===== src/rtl/div_bus_master.sv =====
// Bus initiator that runs one 8-bit division on the divider peripheral:
// writes {B,A}, polls status with a fixed gap, then reads quotient and remainder.
module div_bus_master #(
    parameter int unsigned POLL_GAP  = 2,
    parameter int unsigned TIMEOUT   = 255,
    parameter logic [4:0]  ADDR_OPS  = 5'h00,
    parameter logic [4:0]  ADDR_STAT = 5'h04,
    parameter logic [4:0]  ADDR_REM  = 5'h08
) (
    input  logic        clk,
    input  logic        reset,
    input  logic        req_valid,
    output logic        req_ready,
    input  logic [7:0]  op_a,
    input  logic [7:0]  op_b,
    output logic        resp_valid,
    input  logic        resp_ready,
    output logic [7:0]  resp_q,
    output logic [7:0]  resp_r,
    output logic        resp_dz,
    output logic        resp_to,
    output logic        cs,
    output logic [4:0]  addr,
    output logic        rd,
    output logic        wr,
    output logic [15:0] bus_wdata,
    input  logic [31:0] bus_rdata
);

    localparam int unsigned GAP_CYC  = (POLL_GAP == 0) ? 1 : POLL_GAP;
    localparam logic [3:0]  GAP_LAST = 4'(GAP_CYC - 1);
    localparam logic [7:0]  POLL_MAX = 8'(TIMEOUT);

    typedef enum logic [2:0] {
        S_IDLE,
        S_WRITE,
        S_GAP,
        S_POLL,
        S_RD_Q,
        S_RD_R,
        S_RESP
    } state_e;

    state_e      state_q, state_d;
    logic [3:0]  gap_cnt_q, gap_cnt_d;
    logic [7:0]  poll_cnt_q, poll_cnt_d;
    logic [7:0]  poll_inc;
    logic        cs_q, cs_d;
    logic        rd_q, rd_d;
    logic        wr_q, wr_d;
    logic [4:0]  addr_q, addr_d;
    logic [15:0] bus_wdata_q, bus_wdata_d;
    logic        req_ready_q, req_ready_d;
    logic        resp_valid_q, resp_valid_d;
    logic [7:0]  resp_q_q, resp_q_d;
    logic [7:0]  resp_r_q, resp_r_d;
    logic        resp_dz_q, resp_dz_d;
    logic        resp_to_q, resp_to_d;

    // Only the low byte of read data carries results.
    logic unused_rdata_hi;
    assign unused_rdata_hi = ^bus_rdata[31:8];

    // State and output registers; reset drops every bus strobe on the same edge.
    always_ff @(posedge clk) begin
        if (!reset) begin
            state_q      <= S_IDLE;
            gap_cnt_q    <= '0;
            poll_cnt_q   <= '0;
            cs_q         <= 1'b0;
            rd_q         <= 1'b0;
            wr_q         <= 1'b0;
            addr_q       <= '0;
            bus_wdata_q  <= '0;
            req_ready_q  <= 1'b1;
            resp_valid_q <= 1'b0;
            resp_q_q     <= '0;
            resp_r_q     <= '0;
            resp_dz_q    <= 1'b0;
            resp_to_q    <= 1'b0;
        end else begin
            state_q      <= state_d;
            gap_cnt_q    <= gap_cnt_d;
            poll_cnt_q   <= poll_cnt_d;
            cs_q         <= cs_d;
            rd_q         <= rd_d;
            wr_q         <= wr_d;
            addr_q       <= addr_d;
            bus_wdata_q  <= bus_wdata_d;
            req_ready_q  <= req_ready_d;
            resp_valid_q <= resp_valid_d;
            resp_q_q     <= resp_q_d;
            resp_r_q     <= resp_r_d;
            resp_dz_q    <= resp_dz_d;
            resp_to_q    <= resp_to_d;
        end
    end

    // Next state; bus outputs are computed for the state being entered.
    always_comb begin
        state_d      = state_q;
        gap_cnt_d    = gap_cnt_q;
        poll_cnt_d   = poll_cnt_q;
        poll_inc     = poll_cnt_q + 8'd1;
        cs_d         = 1'b0;
        rd_d         = 1'b0;
        wr_d         = 1'b0;
        addr_d       = '0;
        bus_wdata_d  = bus_wdata_q;
        req_ready_d  = 1'b0;
        resp_valid_d = 1'b0;
        resp_q_d     = resp_q_q;
        resp_r_d     = resp_r_q;
        resp_dz_d    = resp_dz_q;
        resp_to_d    = resp_to_q;

        case (state_q)
            S_IDLE: begin
                req_ready_d = 1'b1;
                if (req_valid && req_ready_q) begin
                    bus_wdata_d = {op_b, op_a};
                    poll_cnt_d  = '0;
                    resp_q_d    = '0;
                    resp_r_d    = '0;
                    resp_dz_d   = 1'b0;
                    resp_to_d   = 1'b0;
                    req_ready_d = 1'b0;
                    cs_d        = 1'b1;
                    wr_d        = 1'b1;
                    addr_d      = ADDR_OPS;
                    state_d     = S_WRITE;
                end
            end
            S_WRITE: begin
                gap_cnt_d = GAP_LAST;
                state_d   = S_GAP;
            end
            S_GAP: begin
                if (gap_cnt_q == 4'd0) begin
                    cs_d    = 1'b1;
                    rd_d    = 1'b1;
                    addr_d  = ADDR_STAT;
                    state_d = S_POLL;
                end else begin
                    gap_cnt_d = gap_cnt_q - 4'd1;
                end
            end
            S_POLL: begin
                // done wins over timeout on the same poll
                if (bus_rdata[1]) begin
                    resp_dz_d = bus_rdata[2];
                    cs_d      = 1'b1;
                    rd_d      = 1'b1;
                    addr_d    = ADDR_OPS;
                    state_d   = S_RD_Q;
                end else begin
                    poll_cnt_d = poll_inc;
                    if (poll_inc == POLL_MAX) begin
                        resp_to_d = 1'b1;
                        resp_q_d  = '0;
                        resp_r_d  = '0;
                        state_d   = S_RESP;
                    end else begin
                        gap_cnt_d = GAP_LAST;
                        state_d   = S_GAP;
                    end
                end
            end
            S_RD_Q: begin
                resp_q_d = bus_rdata[7:0];
                cs_d     = 1'b1;
                rd_d     = 1'b1;
                addr_d   = ADDR_REM;
                state_d  = S_RD_R;
            end
            S_RD_R: begin
                resp_r_d = bus_rdata[7:0];
                state_d  = S_RESP;
            end
            S_RESP: begin
                resp_valid_d = 1'b1;
                if (resp_valid_q && resp_ready) begin
                    resp_valid_d = 1'b0;
                    req_ready_d  = 1'b1;
                    state_d      = S_IDLE;
                end
            end
            default: begin
                req_ready_d = 1'b1;
                state_d     = S_IDLE;
            end
        endcase
    end

    assign req_ready  = req_ready_q;
    assign resp_valid = resp_valid_q;
    assign resp_q     = resp_q_q;
    assign resp_r     = resp_r_q;
    assign resp_dz    = resp_dz_q;
    assign resp_to    = resp_to_q;
    assign cs         = cs_q;
    assign rd         = rd_q;
    assign wr         = wr_q;
    assign addr       = addr_q;
    assign bus_wdata  = bus_wdata_q;

endmodule


===== config.mk =====
export PLATFORM = asap7
export DESIGN_NAME = div_bus_master
export DESIGN_NICKNAME = d
export VERILOG_FILES = /design/src/rtl/div_bus_master.sv
export SDC_FILE = /design/constraint.sdc
export NUM_CORES = 1
export LEC_CHECK = 0
export BUFFER_PORTS_ARGS = -buffer_cell BUFx2_ASAP7_75t_R
export CAP_MARGIN = 30
export CORE_UTILIZATION = 46
export CORNER = BC
export CTS_BUF_LIST = BUFx8_ASAP7_75t_R
export CTS_CLUSTER_SIZE = 14
export DETAILED_ROUTE_END_ITERATION = 7
export PLACE_DENSITY = 0.83
export RECOVER_POWER = 50
export SKIP_LAST_GASP = 1
export SYNTH_ARGS = -nofsm -noshare
export SYNTH_HDL_FRONTEND = slang
export SYNTH_SLANG_ARGS = --single-unit

===== constraint.sdc =====
# times in ps, capacitances in fF
create_clock -name clk -period 220 [get_ports clk]
set_input_delay 11 -clock clk [delete_from_list [all_inputs] [get_ports clk]]
set_output_delay 11 -clock clk [all_outputs]
set_load 0.5 [all_outputs]

==> results of run 1 <==
[synthesized netlist by cell type (2+ instances only)]
master,count
AND2x2,6
OR5x1,2
AO21x1,8
NOR2x1,8
OR3x2,2
AND4x1,4
AOI21x1,5
DFFHQNx1,56
OA21x2,16
AND3x1,25
AND5x1,2
INVx1,52
AO32x1,17
BUFx2,20
OA211x2,21
OR4x1,4
OAI21x1,5
OR3x1,10
NAND2x1,23
[kinds of logic after synthesis]
logic type	count (synthesis)	synth area share (%)
compound gates	78	24.1
flops	56	43.7
xor+xnor	2	0.858
other cells	1	0.117
simple gates	87	21.1
buf+inv	73	10.2
[power by group through the flow]
stage | logic, mW | registers [mW] | clock network, mW
after floorplan | 0.538 | 0.597 | 0
after global placement | 0.646 | 0.618 | 0
after detailed placement | 0.653 | 0.619 | 0
after CTS | 0.668 | 0.605 | 0.261
after global routing | 0.701 | 0.610 | 0.272
final | 0.668 | 0.605 | 0.260
[per-layer routing]
metal | up-vias | global-route usage (%)
M6 | 0 | 0
M3 | 192 | 14.9
M1 | 1218 | -
M4 | 43 | 1.78
M2 | 1566 | 17.6
M7 | - | 0
M5 | 0 | 2.85
[area by class of cell]
| class | count | area (um^2) |
|---|---|---|
| Multi-Input combinational cell | 167 | 17.2 |
| Sequential cell | 56 | 16.3 |
| Tap cell | 66 | 1.92 |
| Timing Repair Buffer | 110 | 8.15 |
| Tie cell | 3 | 0.131 |
| Inverter | 52 | 2.27 |
| Fill cell | 387 | 32.6 |
| Clock buffer | 6 | 1.05 |
| Clock inverter | 2 | 0.175 |
[registers in the layout (all words and copies together), names as in the netlist]
| signal | cells |
|---|---|
| addr | 2 |
| bus_wdata | 16 |
| cs | 1 |
| gap_cnt_q | 4 |
| poll_cnt_q | 8 |
| rd | 1 |
| req_ready | 1 |
| resp_dz | 1 |
| resp_q | 8 |
| resp_r | 8 |
| resp_to | 1 |
| resp_valid | 1 |
| state_q | 3 |
| wr | 1 |
[through the flow]
step	instance area, um^2	power [mW]	setup WS (ps)
2_1_floorplan	37.5	1.14	19.6
3_3_place_gp	43.7	1.26	9.51
3_5_place_dp	43.7	1.27	8.28
4_1_cts	47.2	1.53	11.4
5_1_grt	47.2	1.58	6.06
6_report	47.2	1.53	10.2
[cell usage in the layout, fill, tap and decap left out, types with 2 or more instances in the layout]
master / count
OAI21x1: 5
NOR2x1: 8
TIELOx1: 3
DFFHQNx1: 56
OA21x2: 16
AND2x2: 6
AOI21x1: 5
OR4x1: 4
NAND2x1: 23
AND4x1: 4
AO32x1: 17
BUFx3: 9
BUFx2: 101
OR3x2: 2
AND3x1: 25
BUFx8: 6
OA211x2: 21
OR5x1: 2
AO21x1: 8
OR3x1: 10
AND5x1: 2
INVx1: 52
[critical path: cells and delay by family, from the launching register on]
kind	cells	cell delay, ps
AOI/OAI and AO/OA	3	83
and+or+nand+nor	2	73
DFF	1	50
[worst max-delay path by stage]
stage,depth (start not counted),end,from
CTS,5,resp_r[6]$_SDFFE_PN0P_,poll_cnt_q[1]$_SDFFE_PN0P_
finish,5,resp_r[2]$_SDFFE_PN0P_,poll_cnt_q[1]$_SDFFE_PN0P_
global route,5,resp_r[4]$_SDFFE_PN0P_,poll_cnt_q[1]$_SDFFE_PN0P_
floorplan,5,resp_r[0]$_SDFFE_PN0P_,poll_cnt_q[0]$_SDFFE_PN0P_
detailed placement,5,resp_r[6]$_SDFFE_PN0P_,poll_cnt_q[1]$_SDFFE_PN0P_
global placement,5,resp_r[4]$_SDFFE_PN0P_,poll_cnt_q[1]$_SDFFE_PN0P_
[timing repair]
item,CTS,global route
endpoints found under the hold margin,25,0
hold buffers,32,0
setup buffers,0,0
==> results.cfg, run 1 <==
[routing]
wl_m4_um = 69
routed_via_density = 6.53
drt_wl_total_um = 754
detail_route.wl_per_cell_um = 1.63
num_vias = 3019
top_layer_used = M5
routed-wl-m3_um = 356
drc = 0
drtIter0Drc = 91
drt_pass1_iterations = 3
final_antenna_net_count = 0
wl_m2_um = 293

[die]
ios = 96
die_width_um = 11.0
die_area_um2 = 121
start_util_pct = 46.8
die_h_um = 11.0
core_um2 = 79.9
rows = 33

[setup_path]
crit_slowest_cell = DFFHQNx1
path_max_fanout = 8
crit_required_ps = 256
cp_cell_sequence = OR5x1, OR3x2, AO21x1, AO32x2, AO32x1
cp-start-kind = register
rr_worst_depth = 5
regToRegSetupSlack_ps = 10
cp.arrival_ps = 246
r2r_start = poll_cnt_q[1]$_SDFFE_PN0P_
reg2reg_to = resp_r[2]$_SDFFE_PN0P_
critical_path_class = reg2reg
slowest_delay_ps = 50
end_kind = register

[placement]
place_inst = 422
place.port_buffers = 68
gp_congestion = 0.533
dpl.hpwl_um = 538

[power_and_ir_drop]
pwr-share-seq_pct = 39.5
p_int_mw = 0.989
switchingPower_mw = 0.543
pwr-share-clk_pct = 17.0
ir_drop_uv = 8450
p_sw_share_pct = 35.5
powerDensity_nw_per_um2 = 32500
p_leak_nw = 29.0
p_comb_share_pct = 43.6

[global_route]
track_usage_pct = 7.63
grt_max_degree = 33
grt.overflow.total = 0
grt_pass1_wl_um = 1260
grt_pass1_vias = 2823

[finish]
syn_to_final_growth_pct = 26.3
fin_util_pct = 59.1
num_antenna_cells = 0
fin_cells = 462
finalNetCount = 447
final_layout_size_suffix_gt1_share_pct = 42.7

[timing]
min_period_ps = 210
slew_headroom_pct = 77.2
fin_crit_sh_pct = 95.4
fmax_mhz = 4770
fin_worst_skew_ps = 2.49
rsz0062_at_grt = no
drv_slew = 0
tns_ps = 0
finalHoldViolCount = 0
holdWs_ps = 1.07
worst_slew_pin_slew_ps = 73.0
setup_viol = 0

[synth]
synth_area_leaders = DFFHQNx1 44%, OA211x2 6.6%, INVx1 6.1%, AND3x1 5.9%, NAND2x1 5.4%
synthFlopType = DFFHQNx1
async_flop_share_pct = 0
seq_area_frac_synth_pct = 43.7
synth_cells = 297
synth.top_cell.area_share_pct = 43.7
syn_area_um2 = 37.4
synth_area_leader_cell = DFFHQNx1
yosys_register_bits = 56
ys_types = 30
synth_warnings = 1
avgSynthCellArea_um2 = 0.126

[clock_network]
cts_sinks = 56
cts_inserted_buffers = 5
cts_tree = built
cts.clk_slew.worst_paths_ps = 15
htree_levels = 2
cts.path.max_buffers = 2
clkLatencyLatePin_ps = 38
cts_root_buf = BUFx8
cts_resized = 0

[min_path]
worstHoldEndpoint = req_ready$_SDFF_PN1_
min_delay_path_depth = 4
hp-class = in2reg
worstHoldStart = req_valid

[run_status]
outcome = finished, final reports clean

[job]
max_cap_violations = 0
No activity file was read; power rests on OpenSTA's default activity.
==> run 2, diff against run 1 <==
Settings changed: CORE_UTILIZATION 46 to 50, PLACE_DENSITY 0.83 to 0.88.
==> results.cfg, run 2 (synthesized netlist as in run 1, its figures left out) <==
[routing]
drt_pass1_iterations = 4
final_antenna_net_count = 0
drc = 0
drt_wl_total_um = 790
drtIter0Drc = 109
num_vias = 3118
routed_via_density = 6.76
detail_route.wl_per_cell_um = 1.71

[setup_path]
cp.arrival_ps = 242
rr_worst_depth = 5
end_kind = register
critical_path_class = reg2reg
path_max_fanout = 8
crit_required_ps = 255
cp-start-kind = register

[clock_network]
cts_inserted_buffers = 5
cts.clk_slew.worst_paths_ps = 15
cts_sinks = 56
htree_levels = 2
cts.path.max_buffers = 2
cts_root_buf = BUFx8
cts_tree = built
clkLatencyLatePin_ps = 37

[power_and_ir_drop]
p_comb_share_pct = 44.8
pwr-share-clk_pct = 15.3
p_leak_nw = 29.3
powerDensity_nw_per_um2 = 32000
pwr-share-seq_pct = 39.9
p_int_mw = 0.969
switchingPower_mw = 0.543
p_sw_share_pct = 35.9
ir_drop_uv = 7550

[die]
ios = 96
core_um2 = 71.9
rows = 31
start_util_pct = 52.0
die_area_um2 = 113
die_h_um = 10.6
die_width_um = 10.6

[global_route]
grt.overflow.total = 0
track_usage_pct = 8.43
grt_max_degree = 38
grt_pass1_vias = 2854
grt_pass1_wl_um = 1260

[timing]
worst_slew_pin_slew_ps = 68.8
drv_slew = 0
fin_worst_skew_ps = 1.72
slew_headroom_pct = 78.5
fin_crit_sh_pct = 93.8
rsz0062_at_grt = no
fmax_mhz = 4840
setup_viol = 0
finalHoldViolCount = 0
min_period_ps = 206
holdWs_ps = 2.90
tns_ps = 0

[min_path]
min_delay_path_depth = 4
hp-class = in2reg

[finish]
layout_common_cells = 103 x BUFx2, 56 x DFFHQNx1, 52 x INVx1
finalNetCount = 451
nFillCells = 333
final_layout_size_suffix_gt1_share_pct = 43.1
largest_register_ff_count = 16
fin_util_pct = 65.7
layout_commonest_cell = BUFx2
syn_to_final_growth_pct = 26.3
num_antenna_cells = 0

[job]
max_cap_violations = 0

[placement]
place.port_buffers = 68
dpl.hpwl_um = 554
gp_congestion = 0.538

[run_status]
outcome = finished, final reports clean
run 2: final timing paths:
path         slack [ps]                     end                        from
min                   3    req_ready$_SDFF_PN1_                   req_valid
min reg2reg          46    resp_to$_SDFFE_PN0P_        resp_to$_SDFFE_PN0P_
max                  14  resp_r[1]$_SDFFE_PN0P_  poll_cnt_q[4]$_SDFFE_PN0P_
max reg2reg          14  resp_r[1]$_SDFFE_PN0P_  poll_cnt_q[4]$_SDFFE_PN0P_
run 2: worst max-delay path: stages, from the launching register on:
cell      delay (ps)
DFFHQNx1          46
OR5x1             42
OR3x2             31
AO21x1            21
AO32x2            35
AO32x1            26
run 2: final cells by class:
type / instances / area (um^2) / area share [%]
Tie cell: 3 / 0.131 / 0.278
Inverter: 52 / 2.27 / 4.82
Timing Repair Buffer: 114 / 8.47 / 17.9
Clock inverter: 2 / 0.146 / 0.309
Multi-Input combinational cell: 167 / 17.2 / 36.4
Tap cell: 62 / 1.81 / 3.83
Clock buffer: 5 / 0.875 / 1.85
Sequential cell: 56 / 16.3 / 34.6
run 2: what timing repair did:
action,CTS,global route
hold buffers,33,1
hold endpoints to repair,29,1
resized for setup,0,0
setup buffers,0,0
run 2: power by group through the flow:
| stage | clock network [mW] | registers (mW) | logic, mW |
|---|---|---|---|
| floorplan | 0 | 0.597 | 0.538 |
| global placement | 0 | 0.615 | 0.648 |
| detailed placement | 0 | 0.617 | 0.656 |
| CTS | 0.232 | 0.603 | 0.672 |
| global route | 0.243 | 0.608 | 0.704 |
| finish | 0.232 | 0.604 | 0.677 |
run 2: metrics by stage:
stage	power, mW	worst slack (ps)	std cells	area (um^2)
final	1.51	13.6	461	47.2
after CTS	1.51	15.6	460	47.2
after floorplan	1.14	19.6	299	37.5
after global routing	1.56	9.71	461	47.2
after global placement	1.26	13.4	420	43.7
after detailed placement	1.27	11.4	420	43.7
run 2: routing by layer:
metal	part of all wire [%]	wire, um	global-route usage [%]	vias to the layer above
M2	34	269	17.8	1583
M4	12	92	2.24	61
M6	0.13	1	0	0
M5	6.5	51	4.05	2
M7	0	0	0	-
M1	-	-	-	1225
M3	48	376	17.0	247
==> run 3, diff against run 2 <==
==> constraint.sdc (replaced) <==
# times in ps, capacitances in fF
create_clock -name clk -period 220 [get_ports clk]
set_input_delay 55 -clock clk [delete_from_list [all_inputs] [get_ports clk]]
set_output_delay 55 -clock clk [all_outputs]
set_load 0.5 [all_outputs]
==> results.cfg, run 3 (synthesized netlist as in run 1, its figures left out) <==
[run_status]
outcome = finished, final reports clean

[global_route]
track_usage_pct = 8.10
grt_max_degree = 28
grt.overflow.total = 0
grt_pass1_wl_um = 1210
grt_pass1_vias = 2733

[timing]
fmax_mhz = 4810
fin_crit_sh_pct = 94.5
setup_viol = 0
tns_ps = 0
rsz0062_at_grt = no
min_period_ps = 208
drv_slew = 0
fin_worst_skew_ps = 3.10
slew_headroom_pct = 78.5
worst_slew_pin_slew_ps = 68.7
finalHoldViolCount = 0

[finish]
num_antenna_cells = 0
layout_commonest_cell = BUFx2
register_area_um2 = 16.3
nFillCells = 370
layout_common_cells = 70 x BUFx2, 56 x DFFHQNx1, 52 x INVx1
fin_area_um2 = 44.9
multiInputGateArea_um2 = 17.2
fin_cells = 428
syn_to_final_growth_pct = 20.0
finalNetCount = 418
fin_util_pct = 62.4
final_layout_size_suffix_gt1_share_pct = 38.0
largest_register_ff_count = 16

[routing]
wl_m4_um = 88
routed_via_density = 6.86
drtIter0Drc = 73
drt_pass1_iterations = 4
final_antenna_net_count = 0
num_vias = 2938
routed-wl-m3_um = 370
drc = 0
drt_wl_total_um = 754
detail_route.wl_per_cell_um = 1.76
wl_m2_um = 253

[placement]
place_inst = 421
gp_congestion = 0.540
dpl_cell_area_um2 = 43.9
dpl.hpwl_um = 561
place.port_buffers = 68

[die]
die_area_um2 = 113
ios = 96
start_util_pct = 52.0
rows = 31
core_um2 = 71.9
die_width_um = 10.6
die_h_um = 10.6

[setup_path]
end_kind = register
crit_required_ps = 256
path_max_fanout = 8
cp-start-kind = register
rr_worst_depth = 5
cp.arrival_ps = 243
critical_path_class = reg2reg
regToRegSetupSlack_ps = 12
r2r_start = poll_cnt_q[3]$_SDFFE_PN0P_
reg2reg_to = resp_r[6]$_SDFFE_PN0P_

[clock_network]
cts.clk_slew.worst_paths_ps = 16
cts_root_buf = BUFx8
clkLatencyLatePin_ps = 39
cts_inserted_buffers = 5
cts_sinks = 56
cts_hold_buf = 0
cts.path.max_buffers = 2
cts_setup_buffers = 0
cts_tree = built
htree_levels = 2
cts_resized = 0

[power_and_ir_drop]
ir_drop_uv = 7710
p_leak_nw = 27.8
finalPower_mw = 1.50
powerDensity_nw_per_um2 = 33500

[min_path]
worstHoldStart = bus_rdata[5]
hp-class = in2reg
min_delay_path_depth = 2
worstHoldEndpoint = resp_r[5]$_SDFFE_PN0P_

[job]
max_cap_violations = 0
[run 3: cell types whose count changed in the layout (fill, tap and decap cells not counted)]
cell    previous run  this run
INVx4              1         0
BUFx2            103        70
INVx3              0         2
INVx2              1         0
BUFx3             11        10
BUFx6f             0         1
[run 3: cell type report]
class	count	share of cell area (%)
clock buffer	5	1.95
clock inverter	2	0.325
inverter	52	5.07
multi-input combinational	167	38.3
sequential	56	36.4
tap	62	4.03
tie	3	0.292
timing repair buffer	81	13.6
[run 3: metrics by stage]
step / hold slack, ps / worst slack [ps]
after floorplan: 44.2 / 7.51
after global placement: 45.4 / 12.8
after detailed placement: 45.6 / 10.6
after CTS: 29.8 / 14.4
after global routing: 29.2 / 9.56
final: 30.1 / 12.1
[run 3: worst max-delay path, cell delays in order (launching register included)]
cell and delay [ps]:
DFFHQNx1 46, OR5x1 43, OR3x2 32, AO21x1 20
AO32x2 35, AO32x1 26
[run 3: worst max-delay path by stage]
stage	from	to	slack, ps	cells after the start
global route	poll_cnt_q[2]$_SDFFE_PN0P_	gap_cnt_q[3]$_SDFFE_PN0P_	10	5
global placement	poll_cnt_q[2]$_SDFFE_PN0P_	resp_r[5]$_SDFFE_PN0P_	13	5
CTS	poll_cnt_q[2]$_SDFFE_PN0P_	resp_r[6]$_SDFFE_PN0P_	14	5
finish	poll_cnt_q[3]$_SDFFE_PN0P_	resp_r[6]$_SDFFE_PN0P_	12	5
detailed placement	poll_cnt_q[2]$_SDFFE_PN0P_	resp_r[5]$_SDFFE_PN0P_	11	5
floorplan	bus_rdata[1]	poll_cnt_q[3]$_SDFFE_PN0P_	8	6
[run 3: report_power, final]
part | internal [mW] | switching [mW] | total, mW
Combinational | 0.320 | 0.351 | 0.670
Clock | 0.109 | 0.125 | 0.233
Sequential | 0.533 | 0.0671 | 0.600
[run 3: metal layers]
layer	track usage, %	share of wire, %	vias up
M1	-	-	1159
M2	17.2	34	1485
M3	16.6	49	242
M4	2.45	12	52
M5	3.26	5.6	0
M6	0	0	0
M7	0	0	-
